**src/rtl/tree_mult_pkg.sv**
```systemverilog
// tree_mult_pkg: shared sizing helpers and types for the pipelined adder-tree multiplier
package tree_mult_pkg;
    localparam int N_DEF = 8;
    localparam int N_MAX = 32;
    function automatic int tree_lvl(input int n);
        return $clog2(n);
    endfunction
    function automatic int tree_stages(input int n);
        return tree_lvl(n) + 2;
    endfunction
    localparam int STAGES = tree_stages(N_DEF);
    typedef logic [2*N_MAX-1:0] psum_max_t;
endpackage

```
**src/rtl/tree_add_level.sv**
```systemverilog
// tree_add_level: one registered adder-tree level; sums adjacent input pairs under a shared enable
//   clk, rst (async, active high), i_en (pipeline advance), i_valid / o_valid (stage valid),
//   i_d: 2*PAIRS words of W bits, o_sum: PAIRS registered sums (wrap modulo 2^W)
module tree_add_level
    import tree_mult_pkg::*;
#(
    parameter int W     = 16,
    parameter int PAIRS = 1
) (
    input  logic                       clk,
    input  logic                       rst,
    input  logic                       i_en,
    input  logic                       i_valid,
    input  logic [2*PAIRS-1:0][W-1:0]  i_d,
    output logic [PAIRS-1:0][W-1:0]    o_sum,
    output logic                       o_valid
);
    logic [PAIRS-1:0][W-1:0] r_sum;
    logic                    r_valid;
    always_ff @(posedge clk or posedge rst) begin
        if (rst) begin
            r_sum   <= '0;
            r_valid <= 1'b0;
        end else if (i_en) begin
            r_valid <= i_valid;
            for (int p = 0; p < PAIRS; p++) r_sum[p] <= i_d[2*p] + i_d[2*p+1];
        end
    end
    assign o_sum   = r_sum;
    assign o_valid = r_valid;
endmodule

```
**src/rtl/tree_mult_pipe.sv**
```systemverilog
// tree_mult_pipe: fully pipelined N x N multiplier, partial products reduced by a registered binary adder tree
//   clk, rst (async, active high)
//   in_valid/in_ready, a, b, in_signed: operand handshake (in_signed travels with the operands)
//   out_valid/out_ready, P: 2N-bit product handshake
//   Latency LVL+2 registers; one global stall (in_ready = !out_valid || out_ready) freezes every stage.
//   Macro TREE_MULT_SIGNED_EN: when defined, in_signed selects two's-complement operation;
//   when undefined in_signed is ignored and only unsigned logic is built.
module tree_mult_pipe
    import tree_mult_pkg::*;
#(
    parameter int N = 8
) (
    input  logic           clk,
    input  logic           rst,
    input  logic           in_valid,
    output logic           in_ready,
    input  logic [N-1:0]   a,
    input  logic [N-1:0]   b,
    input  logic           in_signed,
    output logic           out_valid,
    input  logic           out_ready,
    output logic [2*N-1:0] P
);
    localparam int LVL = tree_lvl(N);
    localparam int W   = 2 * N;
    typedef logic [W-1:0] word_t;

    logic          w_adv;
    logic [N-1:0]  r_a;
    logic [N-1:0]  r_b;
    logic          r_v0;
    word_t [N-1:0] w_pp;
    word_t [N-1:0] r_pp;
    word_t         w_a_ext;
    logic          r_v1;

    assign w_adv    = !out_valid || out_ready;
    assign in_ready = w_adv;

`ifdef TREE_MULT_SIGNED_EN
    logic r_sgn;
    always_ff @(posedge clk or posedge rst) begin
        if (rst) r_sgn <= 1'b0;
        else if (w_adv) r_sgn <= in_signed;
    end
`else
    logic w_unused_sgn;
    assign w_unused_sgn = in_signed;
`endif

    // Stage 0: operand capture; a non-accept cycle loads a bubble (valid low)
    always_ff @(posedge clk or posedge rst) begin
        if (rst) begin
            r_a  <= '0;
            r_b  <= '0;
            r_v0 <= 1'b0;
        end else if (w_adv) begin
            r_a  <= a;
            r_b  <= b;
            r_v0 <= in_valid;
        end
    end

    // Partial products; in signed mode the MSB row carries weight -2^(N-1), hence the negation
    always_comb begin
`ifdef TREE_MULT_SIGNED_EN
        w_a_ext = r_sgn ? {{N{r_a[N-1]}}, r_a} : {{N{1'b0}}, r_a};
`else
        w_a_ext = {{N{1'b0}}, r_a};
`endif
        for (int i = 0; i < N; i++) w_pp[i] = (w_a_ext & {W{r_b[i]}}) << i;
`ifdef TREE_MULT_SIGNED_EN
        w_pp[N-1] = r_sgn ? -w_pp[N-1] : w_pp[N-1];
`endif
    end

    // Stage 1: partial-product register
    always_ff @(posedge clk or posedge rst) begin
        if (rst) begin
            r_pp <= '0;
            r_v1 <= 1'b0;
        end else if (w_adv) begin
            r_pp <= w_pp;
            r_v1 <= r_v0;
        end
    end

    // Stages 2..LVL+1: each tree level halves the word count
    for (genvar k = 1; k <= LVL; k++) begin : g_lvl
        word_t [(N>>k)-1:0] w_sum;
        logic               w_v;
        if (k == 1) begin : g_first
            tree_add_level #(.W(W), .PAIRS(N >> k)) u_lvl (
                .clk     (clk),
                .rst     (rst),
                .i_en    (w_adv),
                .i_valid (r_v1),
                .i_d     (r_pp),
                .o_sum   (w_sum),
                .o_valid (w_v)
            );
        end else begin : g_next
            tree_add_level #(.W(W), .PAIRS(N >> k)) u_lvl (
                .clk     (clk),
                .rst     (rst),
                .i_en    (w_adv),
                .i_valid (g_lvl[k-1].w_v),
                .i_d     (g_lvl[k-1].w_sum),
                .o_sum   (w_sum),
                .o_valid (w_v)
            );
        end
    end

    assign P         = g_lvl[LVL].w_sum[0];
    assign out_valid = g_lvl[LVL].w_v;
endmodule

```
**config.mk**
```make
export PLATFORM = ihp-sg13g2
export DESIGN_NAME = tree_mult_pipe
export DESIGN_NICKNAME = d
export VERILOG_FILES = /design/src/rtl/tree_mult_pkg.sv /design/src/rtl/tree_add_level.sv /design/src/rtl/tree_mult_pipe.sv
export SDC_FILE = /design/constraint.sdc
export NUM_CORES = 1
export LEC_CHECK = 0
export BUFFER_PORTS_ARGS = -buffer_cell sg13g2_buf_2
export CORE_MARGIN = 30
export CORE_UTILIZATION = 23
export CTS_CLUSTER_DIAMETER = 60
export DETAILED_ROUTE_END_ITERATION = 7
export PLACE_DENSITY = 0.33
export SLEW_MARGIN = 10
export SYNTH_ARGS = -nofsm -noshare
export SYNTH_HDL_FRONTEND = slang
export SYNTH_SLANG_ARGS = --single-unit
export TNS_END_PERCENT = 10
```
**constraint.sdc**
```tcl
create_clock -name clk -period 12 [get_ports clk]
set_input_delay 3.6 -clock clk [delete_from_list [all_inputs] [get_ports clk]]
set_output_delay 3.6 -clock clk [all_outputs]
set_load 0.005 [all_outputs]
```
**ihp-sg13g2_excerpts/config.mk**
```make
# Excerpt of ihp-sg13g2/config.mk
# A value set with ?= is a default, which the design's own settings replace.
export DONT_USE_CELLS += \
sg13g2_lgcp_1 \
sg13g2_sighold \
sg13g2_slgcp_1 \
sg13g2_dfrbp_2
export MIN_ROUTING_LAYER    ?= Metal2
export MAX_ROUTING_LAYER    ?= Metal5
```
**ihp-sg13g2_excerpts/tech.lef**
```lef
# Excerpt of ihp-sg13g2/lef/sg13g2_tech.lef
LAYER Metal2
  TYPE ROUTING ;
  DIRECTION VERTICAL ;
  PITCH 0.48 ;
  WIDTH 0.20 ;
END Metal2
LAYER Metal3
  TYPE ROUTING ;
  DIRECTION HORIZONTAL ;
  PITCH 0.42 ;
  WIDTH 0.20 ;
END Metal3
LAYER Metal4
  TYPE ROUTING ;
  DIRECTION VERTICAL ;
  PITCH 0.48 ;
  WIDTH 0.20 ;
END Metal4
LAYER Metal5
  TYPE ROUTING ;
  DIRECTION HORIZONTAL ;
  PITCH 0.42 ;
  WIDTH 0.20 ;
END Metal5
# Excerpt of ihp-sg13g2/lef/sg13g2_stdcell.lef
SITE CoreSite
  CLASS CORE ;
  SIZE 0.48 BY 3.78 ;
END CoreSite
```
**ihp-sg13g2_excerpts/setRC.tcl**
```tcl
# Excerpt of ihp-sg13g2/setRC.tcl
# kohm/um and pF/um, for estimates until the routed wires are extracted.
set_layer_rc -layer Metal2 -resistance 2.53519E-03 -capacitance 1.69121E-04
set_layer_rc -layer Metal3 -resistance 1.54329E-03 -capacitance 1.82832E-04
set_layer_rc -layer Metal4 -resistance 6.31424E-04 -capacitance 1.66454E-04
set_layer_rc -layer Metal5 -resistance 6.84051E-04 -capacitance 8.57431E-05
set_wire_rc -signal -resistance 2.07259E-03 -capacitance 1.73072E-04
set_wire_rc -clock -resistance 2.48603E-03 -capacitance 1.44812E-04
```
**ihp-sg13g2_excerpts/cells.lib**
```liberty
/* Parts of the Liberty data used for synthesis and timing (excerpt, values as in the source). It
   holds, for a selection of cell families, the type with the most instances after synthesis of run
   1. It also covers part of the worst setup path after layout of run 1. Delay tables are given for
   some arcs of that path, cut to the rows and columns near its slews and loads. Everything else is
   left out. */
/* ihp-sg13g2/lib/sg13g2_stdcell_typ_1p20V_25C.lib */
library (sg13g2_stdcell_typ_1p20V_25C) {
  delay_model : table_lookup;
  capacitive_load_unit (1,pf);
  leakage_power_unit : "1pW";
  time_unit : "1ns";
  voltage_unit : "1V";
  input_threshold_pct_fall : 50;
  input_threshold_pct_rise : 50;
  nom_temperature : 25;
  nom_voltage : 1.2;
  output_threshold_pct_fall : 50;
  output_threshold_pct_rise : 50;
  slew_lower_threshold_pct_fall : 20;
  slew_lower_threshold_pct_rise : 20;
  slew_upper_threshold_pct_fall : 80;
  slew_upper_threshold_pct_rise : 80;
  operating_conditions (sg13g2_stdcell_typ_1p20V_25C) {
    process : 1;
    temperature : 25;
    voltage : 1.2;
  }
  lu_table_template (TIMING_DELAY_7x7ds1) {
    variable_1 : input_net_transition;
    variable_2 : total_output_net_capacitance;
  }
  cell (sg13g2_buf_2) {
    area : 9.072;
    pin (X) {
      direction : "output";
      function : "A";
      timing () {
        related_pin : "A";
        timing_sense : positive_unate;
        timing_type : combinational;
        cell_fall (TIMING_DELAY_7x7ds1) {
          index_1 ("0.0186, 0.0966");
          index_2 ("0.001, 0.0468");
          values ( \
            "0.0610477, 0.122568", \
            "0.0973287, 0.160149" \
          );
        }
      }
    }
    pin (A) {
      direction : "input";
      capacitance : 0.00261926;
    }
  }
  cell (sg13g2_dfrbpq_1) {
    area : 48.9888;
    cell_leakage_power : 510.516;
    pin (Q) {
      direction : "output";
      function : "IQ";
    }
    pin (CLK) {
      direction : "input";
      capacitance : 0.00276968;
    }
    pin (D) {
      direction : "input";
      capacitance : 0.00141962;
    }
    pin (RESET_B) {
      direction : "input";
      capacitance : 0.00508666;
    }
    ff (IQ,IQN) {
      clear : "RESET_B'";
      clocked_on : "CLK";
      next_state : "D";
    }
  }
  cell (sg13g2_inv_1) {
    area : 5.4432;
    cell_leakage_power : 63.0032;
    pin (Y) {
      direction : "output";
      function : "!(A)";
      timing () {
        related_pin : "A";
        timing_sense : negative_unate;
        timing_type : combinational;
        cell_fall (TIMING_DELAY_7x7ds1) {
          index_1 ("0.0186, 0.0966, 0.174");
          index_2 ("0.001, 0.0234");
          values ( \
            "0.0198838, 0.0721482", \
            "0.0396842, 0.11785", \
            "0.0504068, 0.151895" \
          );
        }
      }
    }
    pin (A) {
      direction : "input";
      capacitance : 0.00286745;
    }
  }
  cell (sg13g2_nand2_1) {
    area : 7.2576;
    cell_leakage_power : 81.2456;
    pin (Y) {
      direction : "output";
      function : "!(A*B)";
    }
    pin (A) {
      direction : "input";
      capacitance : 0.00288593;
    }
    pin (B) {
      direction : "input";
      capacitance : 0.00297812;
    }
  }
  cell (sg13g2_nor2b_1) {
    area : 9.072;
    pin (Y) {
      direction : "output";
      function : "!(A+!B_N)";
      timing () {
        related_pin : "A";
        timing_sense : negative_unate;
        timing_type : combinational;
        cell_rise (TIMING_DELAY_7x7ds1) {
          index_1 ("0.0186, 0.0966, 0.174");
          index_2 ("0.001, 0.0234");
          values ( \
            "0.035322, 0.168088", \
            "0.0582541, 0.20336", \
            "0.0706163, 0.236802" \
          );
        }
      }
    }
    pin (A) {
      direction : "input";
      capacitance : 0.00292348;
    }
    pin (B_N) {
      direction : "input";
      capacitance : 0.00226593;
    }
  }
  cell (sg13g2_o21ai_1) {
    area : 9.072;
    cell_leakage_power : 126.64;
    pin (Y) {
      direction : "output";
      function : "!((A1+A2)*B1)";
    }
    pin (A1) {
      direction : "input";
      capacitance : 0.00337155;
    }
    pin (A2) {
      direction : "input";
      capacitance : 0.0033406;
    }
    pin (B1) {
      direction : "input";
      capacitance : 0.00320963;
    }
  }
  cell (sg13g2_xnor2_1) {
    area : 14.5152;
    cell_leakage_power : 194.767;
    pin (Y) {
      direction : "output";
      function : "!(A^B)";
    }
    pin (A) {
      direction : "input";
      capacitance : 0.00562179;
    }
    pin (B) {
      direction : "input";
      capacitance : 0.00508831;
    }
  }
}
```
After elaboration in Yosys (flattened, before gate mapping)
Cells that the tools add are included.
W data, S select, Z words.
- bitwise gates (word level): 8
- add/sub/neg operators: 7
- reductions and logical operators: 2
- operators with widths (operator ; count):
    $add A16 B16 Y16 ; 7
    $and A8 B16 Y16 ; 1
    $and A8 B15 Y15 ; 1
    $and A8 B14 Y14 ; 1
    $and A8 B13 Y13 ; 1
    $and A8 B12 Y12 ; 1
    $and A8 B11 Y11 ; 1
    $and A8 B10 Y10 ; 1
    $and A8 B9 Y9 ; 1
    $logic_not A1 Y1 ; 1
    $logic_or A1 B1 Y1 ; 1
- logic and storage cells: 39
- output and inout bits: 18
- register bits: 233
- input bits: 21

Depth between registers and ports, before layout
Gate-level depths: netlist of run 1.
- depth after elaboration: 2
- depth in mapped cells: 8
- mapped depth without buffers: 7

Cells and area by module
A second synthesis of run 1 with hierarchy kept.
- cells, all modules: 1403
- area total of the unflattened synthesis: 23107.9 um^2
- modules (own cells, without submodules) (module ; instances ; cells an instance ; sequential area each (um^2) ; area each (um^2)):
    tree_add_level at g_lvl[1].g_first.u_lvl ; 1 ; 652 ; 3184.3 ; 9402.2
    tree_mult_pipe ; 1 ; 240 ; 4017.1 ; 6462.9
    tree_add_level at g_lvl[2].g_next.u_lvl ; 1 ; 346 ; 1616.6 ; 4844.3
    tree_add_level at g_lvl[3].g_next.u_lvl ; 1 ; 165 ; 832.8 ; 2398.5

Worst setup path after synthesis of run 1
No wires, ideal clock.
- path kind: input-to-output
- start: input out_ready
- end: output in_ready
- buffers on the path: 3
- required time: 8400 ps
- cell stages on the path: 5
- arrival: 4061 ps
- path slack: 4339 ps
- path through: nor2b_1 > buf_1 > inv_1 > buf_1 > buf_1
- longest elaborated chain between the ends: 1
- ends and longest elaborated chain (what ; line ; RTL):
    start, declared ; tree_mult_pipe.sv:21 ; input logic out_ready,
    $logic_or A1 B1 Y1 ; tree_mult_pipe.sv:37 ; assign w_adv = !out_valid || out_ready;
    end, declared ; tree_mult_pipe.sv:16 ; output logic in_ready,
No other way between the ends.

Final worst setup path of run 1
Ends and elaborated chain as after synthesis.

The excerpt's cells in the synthesized netlist of run 1
- cells by type (cell ; count ; total area (um^2)):
    dfrbpq_1 ; 166 ; 8132.1
    o21ai_1 ; 149 ; 1351.7
    nand2_1 ; 89 ; 645.9
    inv_1 ; 78 ; 424.6
    xnor2_1 ; 76 ; 1103.2
    buf_2 ; 2 ; 18.1
    nor2b_1 ; 1 ; 9.1
    other types (27) ; 429 ; 4384.8
    total ; 990 ; 16069.6

Cell delays on the worst setup path of the routed design of run 1
With extracted wires. A load is pins plus wire; the timer also models wire resistance, so a delay can differ from the table's value at that load.
- path kind: input-to-output
- arrival at the input port: 3.6000 ns
- arcs (cell ; timing arc ; edges ; input wire delay (ns) ; slew at the input (ns) ; fanout ; load capacitance (pF) ; cell delay (ns)):
    buf_2 ; A to X ; fall to fall ; 0.0001 ; 0.0002 ; 1 ; 0.0218 ; 0.0799
    nor2b_1 ; A to Y ; fall to rise ; 0.0009 ; 0.0448 ; 3 ; 0.0141 ; 0.1229
    inv_1 ; A to Y ; rise to fall ; 0.0002 ; 0.1329 ; 2 ; 0.0133 ; 0.0934
    buf_2 ; A to X ; fall to fall ; 0.0003 ; 0.0694 ; 1 ; 0.0109 ; 0.0981
- arrival: 3.9961 ns
- required time: 8.4000 ns
- path slack: 4.4039 ns

==> results_dict.tcl, run 1 <==
set metrics [dict create \
    ant_nets 0 \
    dieArea_sq_um 105200 \
    synth_top_area_share_pct 50.61 \
    seq_area_frac_synth_pct 50.61 \
    grt_overflow 0 \
    worstPathArrival_ns 4.00 \
    synth_area_leader_cell "dfrbpq_1" \
    cts_hold_buf 0 \
    timing.rr.end "r_pp[74]$_DFFE_PP0P_" \
    post-place-cells 1043 \
    peakVddDrop_mv 1.220 \
    outcome "complete, but fails checks" \
    ios 39 \
    maxCapViolations 0 \
    start_util_pct 23.34 \
    nFillCells 4727 \
    wl_mm 32.16 \
    timing.final.crit_share_pct 63.30 \
    grt_pass1_wl_mm 49.08 \
    cts_sinks 166 \
    multi_input_area_sq_um 6853 \
    violations "fanout limit" \
    synth_area_leaders "dfrbpq_1 (51%), o21ai_1 (8.4%), xnor2_1 (6.9%)" \
    p_leak_uw 3.263 \
    rsz0062_at_grt "no" \
    cts_tree "done" \
    power_density_nw_per_um2 137.9 \
    worstHoldStart "g_lvl[3].g_next.u_lvl.o_sum[10]$_DFFE_PP0P_" \
    die_w_microns 324.3 \
    reg2reg_depth 13 \
    synth_commonest_cells "dfrbpq_1 (166), o21ai_1 (149), nand2_1 (89), nand3_1 (84), inv_1 (78)" \
    synth_most_common_cell "dfrbpq_1" \
    synth_seq_cells 166 \
    grt_max_degree 17 \
    yosys_warnings 1 \
    h-tree-depth 5 \
    synth.distinct_cells 34 \
    post-cts-setup-buffers 0 \
    regToRegSetupSlack_ns 9.72 \
    cts_buffer_depth 3 \
    hpwlAfterDp_mm 24.45 \
    utilization_pct 26.12 \
    gp_congestion 0.4803 \
    diodes 0 \
    r2r-start "g_lvl[3].g_next.u_lvl.o_valid$_DFFE_PP0P_" \
    instances_no_fill 1098 \
    num-nets-final 1115 \
    post_drt_wl_per_cell_microns 29.29 \
    holdWs_ns 0.2780 \
    syn_to_final_growth_pct 11.92 \
    final_hold_viol_count 0 \
    grt_pass1_vias 7260 \
    slew-limit-headroom_pct 85.64 \
    hp-class "reg -> reg" \
    setup_viol_count_final 0 \
    drv_fanout 1 \
    cts-buffers-inserted 49 \
    syn_area_per_cell_sq_um 16.23 \
    worstMarginPinSlew_ns 0.3601 \
    crit_type "in -> out" \
    syn_area_sq_um 16070 \
    die_h_microns 324.3 \
    syn_nets 1011 \
    rows 69 \
    drtIter0Drc 174 \
    gr-usage-all-layers_pct 4.029 \
    synth-main-ff-cell "dfrbpq_1" \
    p_total_uw 2481 \
    syn_inst 990 \
    final.setup.tns_ns 0 \
    cts_root_buf "buf_8" \
    port_buffers 37 \
    path_clk_slew_ns 0.03 \
    core_area_sq_um 68860 \
    register_area_sq_um 8132 \
    setup.worst_path.end_class "output port" \
    slew_viol_final 0 \
    drc 0 \
    vias 6719 \
    crit_path_start_kind "input port" \
    period_minus_slack_ns 7.596 \
    crit_required_ns 8.40 \
    path_max_fanout 3 \
    cts_resized 0 \
    antenna_found_initial 0 \
    min_path_cells 2 \
    dr.pass1.iters 4 \
    clock_skew_ns 0.006602 \
    taps 0 \
    min_to "g_lvl[3].g_next.u_lvl.o_sum[10]$_DFFE_PP0P_" \
    clock_latency_ns 0.38 \
    viasPerCell 6.119 \
    drive_above_1_share_pct 8.561 \
    fmax_mhz 131.6 \
]
-- metal layers --
layer / share of wire (%) / vias to the layer above / wire (microns) / GRT usage, %
Metal1: - / 3672 / - / -
Metal2: 49 / 3025 / 15880 / 8.687
Metal3: 50 / 22 / 16150 / 7.508
Metal5: 0 / - / 0 / 0
Metal4: 0.41 / 0 / 132 / 0
-- final cells by class --
type | count | area share, %
multi-input combinational | 665 | 38.10
clock inverter | 6 | 0.1816
sequential | 166 | 45.21
timing repair buffer | 134 | 5.780
clock buffer | 49 | 8.363
inverter | 78 | 2.361
-- power breakdown --
part | switching, uW | internal [uW]
Clock | 192 | 397
Sequential | 148 | 1070
Combinational | 368 | 304
-- flip-flops by register name, summed over array words and instances, names as in the netlist --
name / count
r_a: 8
g_lvl.g_next.u_lvl.o_sum: 41
g_lvl.g_first.u_lvl.o_valid: 1
r_b: 8
r_v0: 1
r_v1: 1
g_lvl.g_next.u_lvl.o_valid: 2
g_lvl.g_first.u_lvl.o_sum: 40
r_pp: 64
-- layout by cell type, fill, tap and decap left out, types with 9 or more instances in the layout --
master	synthesis	layout
or2_1	12	12
xnor2_1	76	76
nand3_1	84	84
buf_2	2	37
buf_1	75	97
a22oi_1	15	15
o21ai_1	149	149
nor3_1	10	10
buf_16	1	16
a21oi_1	44	44
mux2_1	30	30
inv_1	78	84
nor2_1	56	56
dfrbpq_1	166	166
xor2_1	27	27
buf_8	1	33
nand2_1	89	89
a21o_1	9	9
and2_1	9	9
a221oi_1	15	15
-- critical path, stage by stage --
cell and delay, ns:
buf_2 0.08, nor2b_1 0.12, inv_1 0.09, buf_2 0.10
-- stage by stage --
step | setup slack (ns) | instance area [sq um]
2_1_floorplan | 4.339 | 16070
3_3_place_gp | 4.326 | 16450
3_5_place_dp | 4.343 | 16450
4_1_cts | 4.339 | 17990
5_1_grt | 4.290 | 17990
6_report | 4.404 | 17990
-- kinds of logic (layout without fill, tap and decap cells) --
family,Yosys count,in the layout,synth area share [%]
and+or+nand+nor,298,298,15.80
AOI/OAI and AO/OA,234,234,14.16
DFF,166,166,50.61
buffers and inverters,159,267,6.752
xor gates and xnor gates,103,103,9.304
muxes,30,30,3.387
-- how the worst max path moves through the flow --
stage | to | cells after the start | slack (ns) | start
2_1_floorplan | in_ready | 5 | 4.34 | out_ready
3_3_place_gp | in_ready | 4 | 4.33 | out_ready
3_5_place_dp | in_ready | 4 | 4.34 | out_ready
4_1_cts | in_ready | 4 | 4.34 | out_ready
5_1_grt | in_ready | 4 | 4.29 | out_ready
6_report | in_ready | 4 | 4.40 | out_ready
Note: power is estimated with default switching activity, not from simulation.
==> run 2: changes to the inputs <==
- ABC_AREA: default -> 1
- PLACE_DENSITY: 0.33 -> 0.35
- clock period: 12 -> 6.85 ns (I/O delays scaled with it)
==> run 2 against run 1 <==
  * The run still ends with fanout limit unresolved
  * Total power up 73%
  * Synthesized cell count fell by 9.0%
  * Combinational power up 71%
  * First-iteration DRC count up 2.3%
  * Final cell count shrank 6.4%
  * Clock power grew 74%
  * Final area is 6.5% lower
  * Utilization grew 0.59 points
  * Synthesized area down 8.4%
  * Via count shrank 12%
==> results_dict.tcl, run 2 <==
set metrics [dict create \
    synth_commonest_cells "dfrbpq_1 (166), nand2_1 (109), inv_1 (92), o21ai_1 (85), nand3_1 (79)" \
    maxCapViolations 0 \
    cts_tree "done" \
    final_common_cell "dfrbpq_1" \
    use_metal2_pct 8.678 \
    grt_util_metal4_pct 0 \
    p_total_uw 4288 \
    wl_metal3_mm 13.35 \
    synth_most_common_cell "dfrbpq_1" \
    hpwlAfterDp_mm 20.90 \
    outcome "complete, but fails checks" \
    regMostFlops "r_pp" \
    rsz0062_at_grt "no" \
    grt_max_degree 17 \
    path_max_fanout 8 \
    cts_root_buf "buf_8" \
    crit_slowest_cell "nor2b_1" \
    drtIter0Drc 178 \
    fmax_mhz 211.9 \
    worstPathArrival_ns 2.66 \
    final_cell_mix "dfrbpq_1 (166), nand2_1 (109), inv_1 (98)" \
    cts_resized 0 \
    crit_type "in -> out" \
    syn_area_per_cell_sq_um 16.33 \
    ant_nets 0 \
    rows 66 \
    crit_family "buffers and inverters" \
    gp_congestion 0.4756 \
    syn_area_sq_um 14710 \
    critical_path_buf_inv_count 3 \
    instances_no_fill 1028 \
    die_w_microns 312.9 \
    core_area_sq_um 62990 \
    peakVddDrop_mv 4.640 \
    period_minus_slack_ns 4.720 \
    seq_area_frac_synth_pct 55.27 \
    drc 0 \
    ios 39 \
    gr-usage-all-layers_pct 3.858 \
    utilization_pct 26.71 \
    use_metal3_pct 6.904 \
    viasPerCell 5.747 \
    slew_viol_final 0 \
    pre_cts_slack_ns 2.056 \
    nFillCells 4353 \
    setup_ws_ns 2.130 \
    cts_buffer_depth 3 \
    crit_required_ns 4.80 \
    slew-limit-headroom_pct 89.25 \
    clock_latency_ns 0.37 \
    synth_area_leader_cell "dfrbpq_1" \
    syn_to_final_growth_pct 14.34 \
    grt_pass1_wl_mm 43.48 \
    final_hold_viol_count 0 \
    power_density_nw_per_um2 254.9 \
    port_buffers 37 \
    routed-wl-metal4_microns 59 \
    violations "fanout limit" \
    dr.pass1.iters 4 \
    synth_top_area_share_pct 55.27 \
    diodes 0 \
    crit_top_cell "buf_2" \
    crit_chain "buf_2 -> nor2b_1 -> inv_1 -> buf_2" \
    wl_mm 27.89 \
    synth_seq_cells 166 \
    vias 5908 \
    syn_nets 922 \
    wl_metal2_mm 14.49 \
    antenna_found_initial 0 \
    dieArea_sq_um 97920 \
    setup_viol_count_final 0 \
    timing.final.crit_share_pct 68.90 \
    max_stage_delay_ns 0.21 \
    post-cts-setup-buffers 0 \
    start_util_pct 23.36 \
    cts_hold_buf 0 \
    grt_pass1_vias 6574 \
    drive_above_1_share_pct 12.55 \
    p_leak_uw 2.962 \
    taps 0 \
    clock_skew_ns 0.009440 \
    path_clk_slew_ns 0.03 \
    synth-main-ff-cell "dfrbpq_1" \
    hp-class "reg -> reg" \
    cts_sinks 166 \
    h-tree-depth 5 \
    yosys_warnings 1 \
    grt_overflow 0 \
    die_h_microns 312.9 \
    drv_fanout 1 \
    cts-buffers-inserted 49 \
    largest_reg_flops 64 \
    post_drt_wl_per_cell_microns 27.13 \
    setup.worst_path.end_class "output port" \
    num-nets-final 1045 \
    synth.distinct_cells 24 \
    final.setup.tns_ns 0 \
    grt.busiest_layer "Metal2" \
    crit_path_start_kind "input port" \
    syn_inst 901 \
    post-place-cells 973 \
    worstMarginPinSlew_ns 0.2696 \
    synth_area_leaders "dfrbpq_1 (55%), nand2_1 (5.4%), o21ai_1 (5.2%)" \
]
-- run 2: cell types whose count changed in the layout (fill, tap and decap cells not counted), moves of 13 or more --
cell	delta
inv_1	+14
a22oi_1	-15
xnor2_1	-44
o21ai_1	-64
mux2_1	-17
a21oi_1	+30
buf_1	-13
nand2_2	+36
a221oi_1	-15
nand2_1	+20
nor2_1	+18
-- run 2: logic make-up (layout without fill, tap and decap cells) --
kind of cell | Yosys count | after routing | share of synthesized area (%)
compound gates | 172 | 172 | 10.95
flops | 166 | 166 | 55.27
buf+inv | 143 | 270 | 6.030
xor+xnor | 70 | 70 | 6.906
simple gates | 337 | 337 | 19.24
mux | 13 | 13 | 1.603
-- run 2: layout make-up --
class / instances / area (sq um) / area share [%]
Multi-Input combinational cell: 592 / 5694 / 33.84
Timing Repair Buffer: 121 / 945.3 / 5.619
Clock buffer: 49 / 1504 / 8.941
Clock inverter: 6 / 32.66 / 0.1941
Inverter: 94 / 515.3 / 3.063
Sequential cell: 166 / 8132 / 48.34
-- run 2: metrics by stage --
stage | hold slack, ns | cell area [sq um]
4_1_cts | 0.2854 | 16820
6_report | 0.2821 | 16820
5_1_grt | 0.2985 | 16820
2_1_floorplan | 0.2630 | 14710
3_3_place_gp | 0.2731 | 15290
3_5_place_dp | 0.2773 | 15290
-- run 2: metal layers --
metal	vias to the layer above	share of wire, %
Metal1	3303	-
Metal2	2595	52
Metal3	10	48
Metal4	0	0.21
Metal5	-	0
-- run 2: path summary, 6_finish.rpt --
| path | start | cells past startpoint | endpoint | slack (ns) |
|---|---|---|---|---|
| worst min-delay path | g_lvl[2].g_next.u_lvl.o_valid$_DFFE_PP0P_ | 1 | g_lvl[3].g_next.u_lvl.o_valid$_DFFE_PP0P_ | 0.28 |
| worst max register to register | g_lvl[3].g_next.u_lvl.o_valid$_DFFE_PP0P_ | 11 | r_pp[20]$_DFFE_PP0P_ | 4.77 |
| worst min register to register | g_lvl[2].g_next.u_lvl.o_valid$_DFFE_PP0P_ | 1 | g_lvl[3].g_next.u_lvl.o_valid$_DFFE_PP0P_ | 0.28 |
| max in group asynchronous | rst | 7 | g_lvl[3].g_next.u_lvl.o_sum[13]$_DFFE_PP0P_ | 3.60 |
| min in group asynchronous | rst | 2 | r_a[3]$_DFFE_PP0P_ | 1.94 |
| worst max-delay path | out_ready | 4 | in_ready | 2.13 |
-- run 2: report_power, final --
group          switching [uW]  internal (uW)  total [uW]
combinational             655            498        1150
clock                     335            695        1030
sequential                184           1920        2100
-- run 2: worst register-to-register path: cells and delay by family (launching register included) --
kind,cells,stage delay [ns]
DFF,1,0.17
and+or+nand+nor,2,0.23
buffers and inverters,8,1.49
AOI/OAI and AO/OA,1,0.06
==> run 3: changes to the inputs <==
- ABC_AREA: 1 -> 0
- PLACE_DENSITY: 0.35 -> 0.33
- clock period: 6.85 -> 4.9 ns (I/O delays scaled with it)
==> run 3 against run 2 <==
  * The run still ends with fanout limit unresolved
  * Global-route usage increased by 0.22 points
  * Via count increased by 14%
  * Register-to-register slack got worse by 2.1 ns
  * Total power rose by 42%
  * Non-clock buffer count grew 13
  * Count of clock-buffer cells in the layout is the same
  * Worst setup slack got worse by 0.86 ns
  * Routed wire length grew 16%
  * Sequential share of layout area fell by 3.1 points
  * Die area grew 7.4%
  * First-iteration DRC count rose by 25%
  * Largest power group unchanged
  * Highest routed layer unchanged
==> results_dict.tcl, run 3 (synthesized netlist as in run 1, its figures left out) <==
set metrics [dict create \
    drc 0 \
    h-tree-depth 5 \
    cts_root_buf "buf_8" \
    crit_type "in -> out" \
    dr.pass1.iters 4 \
    num-nets-final 1115 \
    final_cell_mix "dfrbpq_1 (166), o21ai_1 (149), buf_1 (96)" \
    wl_metal2_mm 16.19 \
    dieArea_sq_um 105200 \
    gr-usage-all-layers_pct 4.080 \
    hpwlAfterDp_mm 24.41 \
    grt_pass1_vias 7302 \
    rows 69 \
    clock_skew_ns 0.006454 \
    crit_path_start_kind "input port" \
    nFillCells 4733 \
    post_drt_wl_per_cell_microns 29.50 \
    holdWs_ns 0.2771 \
    grt_pass1_wl_mm 49.92 \
    wl_mm 32.40 \
    crit_slowest_cell "inv_1" \
    power_density_nw_per_um2 337.6 \
    fmax_mhz 275.2 \
    final_hold_viol_count 0 \
    syn_to_final_growth_pct 11.93 \
    crit_chain "buf_2 -> nor2b_1 -> inv_1 -> buf_2" \
    cts_hold_buf 0 \
    die_w_microns 324.3 \
    worstPathArrival_ns 2.16 \
    cts_resized 0 \
    wl_metal3_mm 16.15 \
    drv_fanout 1 \
    final_common_cell "dfrbpq_1" \
    post-cts-setup-buffers 0 \
    p_leak_uw 3.259 \
    drtIter0Drc 222 \
    setup_viol_count_final 0 \
    ios 39 \
    cts_sinks 166 \
    drive_above_1_share_pct 8.652 \
    crit_required_ns 3.43 \
    period_minus_slack_ns 3.633 \
    cts-buffers-inserted 49 \
    timing.final.crit_share_pct 74.15 \
    max_stage_delay_ns 0.26 \
    die_h_microns 324.3 \
    peakVddDrop_mv 8.311 \
    outcome "complete, but fails checks" \
    antenna_found_initial 0 \
    ant_nets 0 \
    vias 6729 \
    cts_buffer_depth 3 \
    path_max_fanout 7 \
    core_area_sq_um 68860 \
    gp_congestion 0.4793 \
    slew_viol_final 0 \
    hp-class "reg -> reg" \
    slew-limit-headroom_pct 85.05 \
    regMostFlops "r_pp" \
    routed-wl-metal4_microns 58 \
    crit_family "buffers and inverters" \
    grt_overflow 0 \
    clock_latency_ns 0.38 \
    path_clk_slew_ns 0.03 \
    grt_max_degree 17 \
    critical_path_buf_inv_count 3 \
    worstMarginPinSlew_ns 0.3749 \
    rsz0062_at_grt "no" \
    setup.worst_path.end_class "output port" \
    utilization_pct 26.12 \
    start_util_pct 23.34 \
    cts_tree "done" \
    violations "fanout limit" \
    largest_reg_flops 64 \
    taps 0 \
    viasPerCell 6.128 \
    maxCapViolations 0 \
    port_buffers 37 \
    final.setup.tns_ns 0 \
    diodes 0 \
    crit_top_cell "buf_2" \
]
-- run 3: layer usage --
| metal | GRT usage, % | share of wire (%) | vias up |
|---|---|---|---|
| Metal2 | 8.870 | 50 | 3047 |
| Metal5 | 0 | 0 | - |
| Metal1 | - | - | 3662 |
| Metal4 | 0 | 0.18 | 0 |
| Metal3 | 7.546 | 50 | 20 |
-- run 3: per-stage QoR --
stage          cells  total power [uW]  cell area (sq um)  worst slack [ns]
3_3_place_gp    1043              4707              16450             1.218
5_1_grt         1098              6492              17990             1.113
6_report        1098              6072              17990             1.267
3_5_place_dp    1043              4706              16450             1.220
2_1_floorplan    990              4219              16070            0.3990
4_1_cts         1098              6175              17990             1.221
-- run 3: worst paths after layout --
check / startpoint / slack (ns) / cells after the start / end
max: out_ready / 1.27 / 4 / in_ready
min: g_lvl[3].g_next.u_lvl.o_sum[10]$_DFFE_PP0P_ / 0.28 / 2 / g_lvl[3].g_next.u_lvl.o_sum[10]$_DFFE_PP0P_
max reg2reg: g_lvl[3].g_next.u_lvl.o_valid$_DFFE_PP0P_ / 2.71 / 9 / r_a[0]$_DFFE_PP0P_
min reg2reg: g_lvl[3].g_next.u_lvl.o_sum[10]$_DFFE_PP0P_ / 0.28 / 2 / g_lvl[3].g_next.u_lvl.o_sum[10]$_DFFE_PP0P_
max in group asynchronous: rst / 2.50 / 6 / r_pp[40]$_DFFE_PP0P_
min in group asynchronous: rst / 1.60 / 3 / g_lvl[1].g_first.u_lvl.o_sum[57]$_DFFE_PP0P_
-- run 3: cell type report --
class	instances	area, sq um	share of cell area [%]
Inverter	78	424.6	2.360
Timing Repair Buffer	134	1041	5.790
Clock inverter	6	32.66	0.1816
Multi-Input combinational cell	665	6853	38.10
Clock buffer	49	1504	8.362
Sequential cell	166	8132	45.21
-- run 3: tightest hold or removal path, cell delays in order (launching register included) --
cell and delay, ns:
dfrbpq_1 0.17, nand2_1 0.03, o21ai_1 0.04
-- run 3: power breakdown --
| part | total [uW] | switching (uW) | internal [uW] |
|---|---|---|---|
| Sequential | 2980 | 363 | 2610 |
| Clock | 1440 | 466 | 972 |
| Combinational | 1650 | 909 | 744 |
